$ cat config.mk
export PLATFORM = asap7
export DESIGN_NAME = mult_seq_ctrl
export DESIGN_NICKNAME = d
export VERILOG_FILES = /design/src/rtl/mult_seq_ctrl_pkg.sv /design/src/rtl/array_multiplier_4b.sv /design/src/rtl/mult_seq_ctrl.sv
export SDC_FILE = /design/constraint.sdc
export NUM_CORES = 1
export LEC_CHECK = 0
export ABC_AREA = 1
export BUFFER_PORTS_ARGS = -buffer_cell BUFx4_ASAP7_75t_R
export CAP_MARGIN = 20
export CORE_AREA = 1 1 11.7 11.9
export CORNER = BC
export DETAILED_ROUTE_END_ITERATION = 8
export DIE_AREA = 0 0 12.7 12.9
export MAX_ROUTING_LAYER = M5
export PLACE_DENSITY = 0.77
export SLEW_MARGIN = 10
export SYNTH_ARGS = -nofsm -noshare
export SYNTH_HDL_FRONTEND = slang
export SYNTH_SLANG_ARGS = --single-unit
$ cat constraint.sdc
# times in ps, capacitances in fF
create_clock -name clk -period 705 [get_ports clk]
set_clock_uncertainty 20 [all_clocks]
set_input_delay 141 -clock clk [delete_from_list [all_inputs] [get_ports clk]]
set_output_delay 141 -clock clk [all_outputs]
set_load 2 [all_outputs]
$ cat src/rtl/mult_seq_ctrl_pkg.sv
// mult_seq_ctrl_pkg: FSM encoding and nibble width shared by the sequential multiplier and its array
package mult_seq_ctrl_pkg;
  localparam int NIB_W = 4;
  typedef enum logic [1:0] {IDLE = 2'd0, CALC = 2'd1, DONE = 2'd2} state_t;
  function automatic int cnt_w(input int n);
    return (n > 1) ? $clog2(n) : 1;
  endfunction
endpackage

$ cat src/rtl/array_multiplier_4b.sv
// array_multiplier_4b: combinational 4x4 unsigned array multiplier (shift-and-add rows)
module array_multiplier_4b
  import mult_seq_ctrl_pkg::*;
(
  input  logic [NIB_W-1:0]   a,
  input  logic [NIB_W-1:0]   b,
  input  logic               reset_L,
  output logic [2*NIB_W-1:0] p
);
  logic [2*NIB_W-1:0] sum;
  always_comb begin
    sum = '0;
    for (int k = 0; k < NIB_W; k++) sum = sum + (b[k] ? ((2*NIB_W)'(a) << k) : '0);
    p = reset_L ? sum : '0;
  end
endmodule

$ cat src/rtl/mult_seq_ctrl.sv
// mult_seq_ctrl: builds an OP_W x OP_W unsigned multiply from one 4x4 array, one nibble pair per cycle,
// with valid/ready handshakes on operands and product.
module mult_seq_ctrl
  import mult_seq_ctrl_pkg::*;
#(
  parameter int N_NIB = 2,
  localparam int OP_W = NIB_W * N_NIB,
  localparam int PW = 2 * OP_W
) (
  input  logic            clk,
  input  logic            reset,
  input  logic            in_valid,
  output logic            in_ready,
  input  logic [OP_W-1:0] in_a,
  input  logic [OP_W-1:0] in_b,
  input  logic            abort,
  output logic            out_valid,
  input  logic            out_ready,
  output logic [PW-1:0]   out_p,
  output logic            busy
);
  localparam int IW = cnt_w(N_NIB);
  state_t state, state_nx;
  logic started, accept, last_i, last;
  logic [IW-1:0] i, j;
  logic [OP_W-1:0] a_reg, b_reg;
  logic [PW-1:0] acc, acc_nx;
  logic [2*NIB_W-1:0] pp8;
  array_multiplier_4b u_array (
    .a(a_reg[NIB_W*i +: NIB_W]),
    .b(b_reg[NIB_W*j +: NIB_W]),
    .reset_L(1'b1),
    .p(pp8)
  );
  // started keeps in_ready low until the first edge after reset release
  assign in_ready = started && state == IDLE;
  assign accept = in_valid && in_ready && !abort;
  assign last_i = 32'(i) == N_NIB - 1;
  assign last = last_i && 32'(j) == N_NIB - 1;
  assign acc_nx = acc + (PW'(pp8) << (NIB_W * (32'(i) + 32'(j))));
  assign out_valid = state == DONE;
  assign busy = state == CALC || state == DONE;
  always_comb begin
    state_nx = state;
    case (state)
      IDLE: state_nx = accept ? CALC : IDLE;
      CALC: state_nx = abort ? IDLE : (last ? DONE : CALC);
      DONE: state_nx = out_ready ? IDLE : DONE;
      default: state_nx = IDLE;
    endcase
  end
  always_ff @(posedge clk or posedge reset)
    if (reset) state <= IDLE;
    else state <= state_nx;
  always_ff @(posedge clk or posedge reset)
    if (reset) begin
      started <= 1'b0;
      a_reg <= '0;
      b_reg <= '0;
      acc <= '0;
      i <= '0;
      j <= '0;
      out_p <= '0;
    end else begin
      started <= 1'b1;
      if (accept) begin
        a_reg <= in_a;
        b_reg <= in_b;
        acc <= '0;
        i <= '0;
        j <= '0;
      end else if (state == CALC && !abort) begin
        acc <= acc_nx;
        i <= last_i ? '0 : i + IW'(1);
        j <= last_i ? j + IW'(1) : j;
        if (last) out_p <= acc_nx;
      end
    end
endmodule
Word-level counts from Yosys, hierarchy flattened
Cells that the tools add are included.

storage, ports and cells
  register bits = 53
  output and inout port bits = 19
  word-level logic and storage cells = 50

cells by class
  add/sub/neg operators = 7
  equality and inequality tests = 2
  shift-type cells = 3
  multiplexer cells = 17
  bitwise gates (word level) = 1
  reductions and logical operators = 12

operators by type and width
  operator                                        count
  2-to-1 mux 16 bit                               2
  adder 16 bit                                    1
  adder 8 bit                                     2
  variable part select 8 x 4 -> 4 bit             2
  left shift 8 x 4 -> 16 bit                      1
  adder 8 x 7 -> 8 bit                            1
  2-to-1 mux 1 bit                                7
  2-to-1 mux 7 bit                                1
  2-to-1 mux 2 bit                                3
  2-to-1 mux 6 bit                                1
  one-hot mux 2 bit (3 select lines)              1
  logical AND 1 bit                               5
  2-to-1 mux 5 bit                                1
  2-to-1 mux 4 bit                                1
  nonzero test 2 bit                              2
  AND reduction 3 bit                             1
  adder 1 bit (second input constant)             2
  adder 1 x 1 -> 2 bit                            1
  == test 2 x 1 -> 1 bit (second input constant)  1
  == test 2 bit (second input constant)           1
  zero test 2 bit                                 1
  AND reduction 2 bit                             1
  zero test 1 bit                                 1
  logical OR 1 bit                                1
  inverter 1 bit                                  1

Depth between registers and ports, before layout
Gate-level depths: netlist of the first run.

  depth after elaboration = 9
  mapped depth = 25
  depth with buffers taken out = 24

By module
Synthesis of the first run repeated with hierarchy kept, for this count alone.

second synthesis, totals
  cells, all modules = 507
  area total of the unflattened synthesis = 63.554 µm²

by module, submodules not included
  module               instances  cells each  area an instance (µm²)
  mult_seq_ctrl        1          443         56.862
  array_multiplier_4b  1          64          6.692

Least setup slack after synthesis of the first run
OpenSTA, ideal clock, no wires.

  kind = reg-to-reg
  start = register j
  end = register out_p[10]
  setup time = 14.7 ps
  arrival = 480.1 ps
  required time = 670.3 ps
  setup slack = 190.2 ps
  stages on the path, launching flop included = 22
  buffers on the path = 2
  clock period less this slack = 514.8 ps
  path through = DFFASRHQNx1 BUFx6f BUFx6f NAND2x1 OAI21x1 NOR2x1 NAND2x1 NAND2x1 XOR2x2 FAx1 OR2x2 FAx1 AO32x1 FAx1 INVx1 FAx1 AOI21x1 NAND3x2 NAND2x1 XOR2x2 NAND2x1 OA21x2

between the ends
  longest elaborated chain between the ends = 7

RTL lines
  item                                                  RTL line                   RTL
  from (decl)                                           mult_seq_ctrl.sv:25        logic [IW-1:0] i, j;
  from (signal assigned)                                mult_seq_ctrl.sv:75        j <= last_i ? j + IW'(1) : j;
  variable part select 8 x 4 -> 4 bit                   mult_seq_ctrl.sv:31        .b(b_reg[NIB_W*j +: NIB_W]),
  2-to-1 mux 4 bit or 2-to-1 mux 5 bit (tied branches)  array_multiplier_4b.sv:13  for (int k = 0; k < NIB_W; k++) sum = sum + (b[k] ? ((2*NIB_W)'(a) << k) : '0);
  adder 8 bit (2 in series)                             array_multiplier_4b.sv:13
  adder 8 x 7 -> 8 bit                                  array_multiplier_4b.sv:13
  left shift 8 x 4 -> 16 bit                            mult_seq_ctrl.sv:40        assign acc_nx = acc + (PW'(pp8) << (NIB_W * (32'(i) + 32'(j))));
  adder 16 bit                                          mult_seq_ctrl.sv:40
  to (signal assigned)                                  mult_seq_ctrl.sv:76        if (last) out_p <= acc_nx;
  to (decl)                                             mult_seq_ctrl.sv:19        output logic [PW-1:0] out_p,

Several ways; a longest one is shown, not always the timed one.
A chain may end at the register's enable or synchronous reset.

Worst setup path after layout of the first run
  start = register i
  end = register out_p[10]

between the ends
  longest elaborated chain between the ends = 7

RTL lines
  item                                                  RTL line                   RTL
  from (decl)                                           mult_seq_ctrl.sv:25
  from (signal assigned)                                mult_seq_ctrl.sv:74        i <= last_i ? '0 : i + IW'(1);
  variable part select 8 x 4 -> 4 bit                   mult_seq_ctrl.sv:30        .a(a_reg[NIB_W*i +: NIB_W]),
  2-to-1 mux 4 bit or 2-to-1 mux 5 bit (tied branches)  array_multiplier_4b.sv:13
  adder 8 bit (2 in series)                             array_multiplier_4b.sv:13
  adder 8 x 7 -> 8 bit                                  array_multiplier_4b.sv:13
  left shift 8 x 4 -> 16 bit                            mult_seq_ctrl.sv:40
  adder 16 bit                                          mult_seq_ctrl.sv:40

Several ways; a longest one is shown, not always the timed one.

==> flow_metrics.tcl, run 1 <==
set metrics [dict create \
    ff2ff_path_depth 19 \
    grt_pass1_wl_um 1900 \
    tightest_slew_ps 228 \
    vias 4437 \
    boundaryPins 40 \
    numCtsBuffers 5 \
    power_density_nw_per_um2 10400 \
    min_to "acc[1]" \
    fillers 633 \
    ys_seq_area_share_pct 30.4 \
    postCtsSetupBuffers 0 \
    critPathRequiredTime_ps 719 \
    crit_top_cell "NAND2x1" \
    area_delta_synth_final_pct 12.4 \
    ys_top_cells_by_area "DFFASRHQNx1 (30%), NOR2x1 (9.9%), OAI21x1 (7.8%)" \
    cts-root-buf "BUFx4" \
    hold_buffers 0 \
    rsz0062_at_grt "no" \
    numPortBuffers 39 \
    crit_path_top_delay_cell "DFFASRHQNx1" \
    dp_hpwl_um 916 \
    drt_pass1_iterations 4 \
    yosysTopAreaCellShare_pct 30.4 \
    biggestRegsByFlops "acc (16), out_p (16)" \
    global_route.peak_usage_layer "M2" \
    multiInputGateArea_um2 39.6 \
    p_leak_uw 0.0406 \
    finalCritPeriodShare_pct 83.4 \
    grt_max_degree 54 \
    grt_overflow_total 0 \
    period_needed_ps 588 \
    die-width_um 12.7 \
    rrSetupSlack_ps 117 \
    viasPerCell 6.32 \
    final-seq-area_um2 20.1 \
    ys.warnings.count 1 \
    synthTopCellsByCount "INVx1 (97), NOR2x1 (75), NAND2x1 (56)" \
    ys_types 33 \
    drv_cap 0 \
    endpoint_kind "flip-flop" \
    cpPeakStageDelay_ps 92 \
    grt_pass1_vias 4267 \
    cp_max_fo 16 \
    core_area_um2 115 \
    hold_viol 0 \
    initial_core_util_pct 57.6 \
    r2r-end "out_p[10]" \
    fp-row-count 40 \
    finalCoreUtilization_pct 64.7 \
    setup_viol 0 \
    globalplace.congestion 0.630 \
    first_iter_violations 54 \
    dieHeight_um 12.9 \
    synth_area_leader_cell "DFFASRHQNx1" \
    start_kind "flip-flop" \
    syn_area_per_cell_um2 0.123 \
    timing.fmax_mhz 1700 \
    clock-sinks 53 \
    synthCells 538 \
    num-nets-final 650 \
    use_m3_pct 19.3 \
    setup_tns_ps 0 \
    drc 0 \
    cts_tree "built" \
    post_cts_resized 0 \
    use_m4_pct 1.59 \
    wl_um 1110 \
    timing.rr.start "i" \
    path_class "reg -> reg" \
    hold_path.class "reg -> reg" \
    cts_htree_levels 2 \
    vdd_drop_max_mv 4.53 \
    final_max_slew_viol_count 0 \
    clk_pin_slew_ps 24 \
    synthFlopType "DFFASRHQNx1" \
    slew-limit-headroom_pct 28.8 \
    syn-cell-area_um2 66.1 \
    wl_per_cell_um 1.58 \
    clk_path_buf_depth 2 \
    worstHoldPathCells 1 \
    yosysMostFrequentCell "INVx1" \
    grt_usage_pct 11.3 \
    async_reset_ff_share_pct 100 \
    clock_latency_ps 46 \
    layout-drive-gt1-share_pct 19.5 \
    grt_use_m2_pct 19.4 \
    synth_seq_cells 53 \
    worstHoldStart "acc[1]" \
    drtAntennaViolNets 0 \
    status "finished clean" \
    path_cells "NAND2x1, OAI21x1, NOR2x1, NAND2x1, NAND2x1, XOR2x2, FAx1, OR2x2, FAx1, AO32x1, FAx1, INVx1, FAx1, AOI21x1, NAND3x2, NAND2x1, XOR2x2, NAND2x1, OA21x2" \
    dieArea_um2 164 \
    diodes 0 \
    arrival_ps 602 \
]
[report_power, final]
group          internal [uW]  switching, uW
Sequential               142           34.3
Clock                   29.0           39.5
Combinational            209            323
[metal layers]
layer  up-vias  wire [um]  part of all wire, %
M7           -          0                    0
M6           0          0                    0
M5           0         21                  1.9
M4          27         67                  6.1
M3         187        593                   54
M2        2447        424                   38
M1        1776          -                    -
[kinds of logic (layout without fill, tap and decap cells)]
logic type	Yosys count	after routing	share of synthesized area, %
flip-flops	53	53	30.4
AO/OA/AOI/OAI	140	140	23.3
XOR/XNOR	17	17	4.15
other	1	54	0.0662
adder cells (fa/ha/maj)	11	11	3.07
buffers and inverters	121	152	9.64
AND/OR/NAND/NOR	195	195	29.4
[worst max-delay path, delay by kind of cell, from the launching register on]
family          cells  cell delay [ps]
compound gates      4              105
xor+xnor            2               50
fa+ha+maj           4              156
buf+inv             1               15
flops               1               92
simple gates        8              134
[metrics by stage]
stage          hold slack [ps]  cell area (um2)  setup slack, ps  std cells  total power, uW
3_3_place_gp              17.4             73.2              136        694              705
4_1_cts                   18.2             74.3              115        702              779
6_report                  18.3             74.3              117        702              776
2_1_floorplan             16.4             68.4              190        591              650
5_1_grt                   19.0             74.3             87.8        702              809
3_5_place_dp              17.8             73.2              119        694              710
[how the worst max path moves through the flow]
stage | slack [ps] | from | end | cells past startpoint
after floorplan | 190 | j | out_p[10] | 21
after global placement | 136 | i | out_p[10] | 19
after detailed placement | 119 | i | out_p[10] | 19
after CTS | 115 | i | out_p[10] | 19
after global routing | 88 | i | out_p[10] | 19
final | 117 | i | out_p[10] | 19
[layout by cell type (no fill, tap or decap), drive strengths merged, types with 11 or more instances in the layout]
| cell type | count |
|---|---|
| INV | 105 |
| NOR2 | 82 |
| NAND2 | 65 |
| TIEHI | 54 |
| DFFASRHQN | 53 |
| BUF | 46 |
| OAI21 | 44 |
| AO21 | 39 |
| AOI21 | 31 |
| AND2 | 18 |
| XOR2 | 11 |
| NAND3 | 11 |
[final cells by class]
type                       instances  share of cell area [%]
multi-input combinational        363                    53.3
sequential                        53                    27.0
inverter                         104                    6.34
timing repair buffer              40                    5.47
tie                               54                    3.18
tap                               80                    3.14
clock buffer                       6                    1.00
clock inverter                     2                   0.530
No activity file was read; power rests on OpenSTA's default activity.
==> run 2, diff against run 1 <==
==> constraint.sdc (replaced) <==
# times in ps, capacitances in fF
create_clock -name clk -period 550 [get_ports clk]
set_clock_uncertainty 20 [all_clocks]
set_input_delay 110 -clock clk [delete_from_list [all_inputs] [get_ports clk]]
set_output_delay 110 -clock clk [all_outputs]
set_load 2 [all_outputs]
==> run 2 against run 1 <==
  * Via count rose by 1.6%
  * Total power rose by 29%
  * Global-route usage rose by 0.36 points
  * Final area rose by 1.0%
  * Sequential share of layout area fell by 0.27 points
  * Clock power rose by 17%
  * Count of clock-buffer cells in the layout fell by 1
  * Routed wire length rose by 3.3%
  * Critical endpoint unchanged
==> flow_metrics.tcl, run 2 (same netlist as run 1, synthesis figures left out) <==
set metrics [dict create \
    clk_path_buf_depth 2 \
    power_frac_seq_pct 21.5 \
    most-common-layout-cells "INVx1 (97), NOR2x1 (75), NAND2x1 (56)" \
    final_max_slew_viol_count 0 \
    dp_hpwl_um 941 \
    timing.fmax_mhz 1890 \
    grt_pass1_wl_um 1960 \
    drt_pass1_iterations 4 \
    numCtsBuffers 5 \
    final_common_cell "INVx1" \
    fp-row-count 40 \
    wl_um 1140 \
    min_to "acc[1]" \
    initial_core_util_pct 57.6 \
    numPortBuffers 39 \
    hold_viol 0 \
    biggestRegsByFlops "acc (16), out_p (16)" \
    timing.rr.start "i" \
    drc 0 \
    period_needed_ps 528 \
    cts_htree_levels 2 \
    p_sw_share_pct 51.4 \
    stdcell_count 711 \
    r2r-end "out_p[10]" \
    arrival_ps 542 \
    cts-root-buf "BUFx4" \
    layout-drive-gt1-share_pct 20.6 \
    num-nets-final 659 \
    hold_path.class "reg -> reg" \
    fillers 647 \
    multiInputGateArea_um2 39.6 \
    drtAntennaViolNets 0 \
    core_area_um2 115 \
    viasPerCell 6.34 \
    clock_latency_ps 46 \
    grt_overflow_total 0 \
    first_iter_violations 73 \
    p_switching_uw 516 \
    cts_tree "built" \
    slew-limit-headroom_pct 60.3 \
    finalCoreUtilization_pct 65.3 \
    status "finished clean" \
    final-seq-area_um2 20.1 \
    endpoint_kind "flip-flop" \
    wl_per_cell_um 1.61 \
    worstHoldPathCells 1 \
    internal_power_uw 488 \
    boundaryPins 40 \
    critPathRequiredTime_ps 563 \
    rrSetupSlack_ps 22 \
    grt_max_degree 54 \
    grt_pass1_vias 4334 \
    clock-sinks 53 \
    grt_usage_pct 11.7 \
    diodes 0 \
    power_density_nw_per_um2 13400 \
    vias 4510 \
    finalCritPeriodShare_pct 96.1 \
    die-width_um 12.7 \
    ff2ff_path_depth 21 \
    cp_max_fo 16 \
    vdd_drop_max_mv 5.55 \
    drv_cap 0 \
    globalplace.congestion 0.601 \
    start_kind "flip-flop" \
    tightest_slew_ps 127 \
    worstHoldStart "acc[1]" \
    p_clk_share_pct 8.0 \
    setup_viol 0 \
    area_delta_synth_final_pct 13.5 \
    dp.cells 701 \
    path_class "reg -> reg" \
    clk_pin_slew_ps 25 \
    dieArea_um2 164 \
    dieHeight_um 12.9 \
    p_leak_uw 0.0413 \
    pwr-share-comb_pct 70.5 \
]
run 2: cell types whose count changed in the layout (fill, tap and decap cells not counted):
cell | before | now
INVx4 | 0 | 2
BUFx12 | 1 | 0
CKINVDCx5p33 | 1 | 0
CKINVDCx6p67 | 0 | 1
BUFx6f | 0 | 1
INVx3 | 2 | 1
BUFx3 | 1 | 9
run 2: power by group through the flow:
stage	Sequential (uW)	Clock, uW	Combinational [uW]
6_report	216	80.3	708
5_1_grt	219	85.3	742
4_1_cts	216	82.2	702
3_5_place_dp	220	0	700
3_3_place_gp	219	0	692
2_1_floorplan	213	0	620
run 2: final cells by class:
type	count	share of cell area [%]
Inverter	104	6.27
Tie cell	54	3.15
Clock inverter	3	0.699
Tap cell	80	3.11
Multi-Input combinational cell	363	52.8
Sequential cell	53	26.8
Clock buffer	5	0.680
Timing Repair Buffer	49	6.55
run 2: layer usage:
metal	track usage, %	part of all wire, %	wire [um]	vias up
M4	1.68	5.8	66	24
M7	-	0	0	-
M6	-	0	0	0
M3	20.0	54	622	181
M1	-	-	-	1795
M5	1.56	1.8	21	0
M2	20.0	38	433	2510
run 2: what timing repair did:
action / CTS / global route
endpoints found under the setup margin: 0 / 7
hold endpoints to repair: 0 / 0
setup buffers: 0 / 2
hold buffers: 0 / 0
gates resized for setup: 0 / 0
run 2: worst max path at each step:
stage | startpoint | end | slack (ps) | cells past startpoint
finish | i | out_p[10] | 22 | 21
global route | i | out_p[10] | -0.7 | 21
CTS | i | out_p[10] | 8 | 20
detailed placement | i | out_p[10] | 12 | 20
global placement | i | out_p[10] | 25 | 20
floorplan | j | out_p[10] | 35 | 21
run 2: critical path, stage by stage (launching register included):
cell and delay [ps]:
DFFASRHQNx1 43, BUFx3 28, NAND2x1 16, OA21x2 26, NOR2x1 17, NAND2x1 16, INVx1 7, OA21x2 19
FAx1 46, OR2x2 22, FAx1 35, BUFx3 20, AO32x1 27, FAx1 29, INVx1 15, FAx1 27
AOI21x1 23, NAND3x2 18, NAND2x1 9, XOR2x2 23, NAND2x1 8, OA21x2 18
run 2: metrics by stage:
stage	hold slack, ps	cell area (um2)	setup TNS (ps)	power (uW)	setup slack, ps
2_1_floorplan	16.4	68.4	0	833	35.2
3_3_place_gp	17.4	73.8	0	911	25.0
3_5_place_dp	17.6	73.8	0	920	12.1
4_1_cts	17.9	74.9	0	1000	7.74
5_1_grt	19.5	75.1	-0.651	1050	-0.651
6_report	17.8	75.1	0	1000	21.6
==> run 3, diff against run 2 <==
--- a/config.mk
+++ b/config.mk
@@ -8,12 +8,12 @@
 export ABC_AREA = 1
 export BUFFER_PORTS_ARGS = -buffer_cell BUFx4_ASAP7_75t_R
 export CAP_MARGIN = 20
-export CORE_AREA = 1 1 11.7 11.9
+export CORE_AREA = 1 1 13.1 13.3
 export CORNER = BC
 export DETAILED_ROUTE_END_ITERATION = 8
-export DIE_AREA = 0 0 12.7 12.9
+export DIE_AREA = 0 0 14.1 14.3
 export MAX_ROUTING_LAYER = M5
-export PLACE_DENSITY = 0.77
+export PLACE_DENSITY = 0.62
 export SLEW_MARGIN = 10
 export SYNTH_ARGS = -nofsm -noshare
 export SYNTH_HDL_FRONTEND = slang
==> constraint.sdc (replaced) <==
# times in ps, capacitances in fF
create_clock -name clk -period 550 [get_ports clk]
set_clock_uncertainty 20 [all_clocks]
set_input_delay 110 -clock clk [delete_from_list [all_inputs] [get_ports clk]]
set_output_delay 110 -clock clk [all_outputs]
set_load 1 [all_outputs]
==> run 3 against run 2 <==
  * Sequential share of layout area is essentially flat
  * Hold slack better by 0.15 ps
  * Die area rose by 23%
  * Core utilization decreased by 14 points
  * Combinational power down 2%
  * Final cell count increased by 0.84%
  * Sequential power about the same
  * Maximum frequency is 0.37% higher
  * Final area decreased by 0.16%
  * Critical path depth stayed put
  * Setup slack improved by 1.9 ps
  * Non-clock buffer count shrank 4
  * Critical endpoint unchanged
==> flow_metrics.tcl, run 3 (same netlist as run 1, synthesis figures left out) <==
set metrics [dict create \
    crit_buf_inv 4 \
    diodes 0 \
    globalplace.congestion 0.605 \
    multiInputGateArea_um2 39.6 \
    first_iter_violations 72 \
    fillers 830 \
    dp_hpwl_um 972 \
    die-width_um 14.1 \
    start_kind "flip-flop" \
    cts-root-buf "BUFx4" \
    slew-limit-headroom_pct 45.0 \
    path_class "reg -> reg" \
    period_needed_ps 526 \
    fp-row-count 45 \
    internal_power_uw 482 \
    biggestRegsByFlops "acc (16), out_p (16)" \
    setup_viol 0 \
    cp_top_family "adder cells" \
    crit_path_top_delay_cell "FAx1" \
    p_clk_share_pct 8.2 \
    final_common_cell "INVx1" \
    rrSetupSlack_ps 24 \
    status "finished clean" \
    dieHeight_um 14.3 \
    numPortBuffers 39 \
    hold_viol 0 \
    drc 0 \
    wl_um 1170 \
    grt_pass1_vias 4159 \
    rsz0062_at_grt "no" \
    vdd_drop_max_mv 2.73 \
    clk_path_buf_depth 2 \
    critPathRequiredTime_ps 564 \
    dieArea_um2 202 \
    grt_pass1_wl_um 1960 \
    final_max_slew_viol_count 0 \
    power_frac_seq_pct 21.7 \
    finalCritPeriodShare_pct 95.7 \
    final-seq-area_um2 20.1 \
    vias 4468 \
    tightest_slew_ps 176 \
    cts_htree_levels 2 \
    numCtsBuffers 5 \
    clk_pin_slew_ps 24 \
    power_density_nw_per_um2 13200 \
    hold_path.class "reg -> reg" \
    most-common-layout-cells "INVx1 (97), NOR2x1 (75), NAND2x1 (56)" \
    timing.fmax_mhz 1900 \
    hold_buffers 0 \
    num-nets-final 655 \
    path_cells "BUFx3, INVx5, NAND2x1, NAND2x1, NOR2x2, NAND2x1, INVx1, OA21x2, FAx1, OR2x2, FAx1, AO32x1, FAx1, INVx1, FAx1, AOI21x1, NAND3x2, NAND2x1, XOR2x2, NAND2x1, OA21x2" \
    cpPeakStageDelay_ps 50 \
    crit_top_cell "NAND2x1" \
    p_sw_share_pct 51.3 \
    core_area_um2 146 \
    grt_max_degree 36 \
    grt_usage_pct 9.70 \
    totalPowerFinal_uw 990 \
    place_worst_setup_slack_ps 22.0 \
    area_delta_synth_final_pct 13.3 \
    viasPerCell 6.23 \
    layout_setup_ws_ps 23.6 \
    setup_tns_ps 0 \
    p_switching_uw 507 \
    cp_max_fo 16 \
    p_leak_uw 0.0409 \
    drtAntennaViolNets 0 \
    clock-sinks 53 \
    clock_latency_ps 47 \
    drv_cap 0 \
    pwr-share-comb_pct 70.1 \
    grt_overflow_total 0 \
    boundaryPins 40 \
    drt_pass1_iterations 4 \
    endpoint_kind "flip-flop" \
    layout-drive-gt1-share_pct 20.1 \
    arrival_ps 541 \
    cts_tree "built" \
    initial_core_util_pct 45.2 \
    wl_per_cell_um 1.63 \
]
## run 3: changes by cell type in the layout (fill, tap and decap cells not counted), sizes merged
cell,previous run,this run
BUF,54,50
## run 3: power by group through the flow
stage                     Combinational (uW)  Clock (uW)  Sequential (uW)
final                                    693        81.4              215
after global routing                     728        86.9              218
after CTS                                695        83.9              216
after detailed placement                 693           0              219
after global placement                   689           0              219
after floorplan                          613           0              213
## run 3: final cells by class
type | instances | share of cell area (%)
tie cells | 54 | 3.15
clock inverters | 3 | 0.700
flip-flops and latches | 53 | 26.8
well taps | 90 | 3.50
inverters | 104 | 6.28
repair buffers | 45 | 6.01
multi-input cells | 363 | 52.9
clock buffers | 5 | 0.681
## run 3: path summary, 6_finish.rpt
check,start,end,depth (start not counted)
worst max register to register,i,out_p[10],21
min in group asynchronous,reset,started,2
max in group asynchronous,reset,out_p[12],3
worst min-delay path,acc[5],acc[5],1
worst max-delay path,i,out_p[10],21
worst min register to register,acc[5],acc[5],1
## run 3: per-stage QoR
| stage | area, um2 | hold slack, ps | std cells | util, % |
|---|---|---|---|---|
| 2_1_floorplan | 68.4 | 16.4 | 591 | - |
| 3_3_place_gp | 73.8 | 17.5 | 708 | 50.5 |
| 3_5_place_dp | 73.8 | 17.6 | 708 | 50.5 |
| 4_1_cts | 74.9 | 17.8 | 716 | 51.2 |
| 5_1_grt | 74.9 | 18.8 | 717 | 51.2 |
| 6_report | 74.9 | 18.0 | 717 | 51.2 |
## run 3: per-layer routing
metal,vias up,GRT usage [%],routed length (um)
M2,2505,17.5,484
M5,0,1.46,16
M4,19,1.80,64
M3,158,15.3,601
M7,-,-,0
M1,1786,-,-
M6,0,-,0
## run 3: what timing repair did
action                                  4_1_cts  5_1_grt
gates resized for setup                       0        0
endpoints found under the hold margin         0        0
endpoints found under the setup margin        0        1
setup buffers                                 0        1
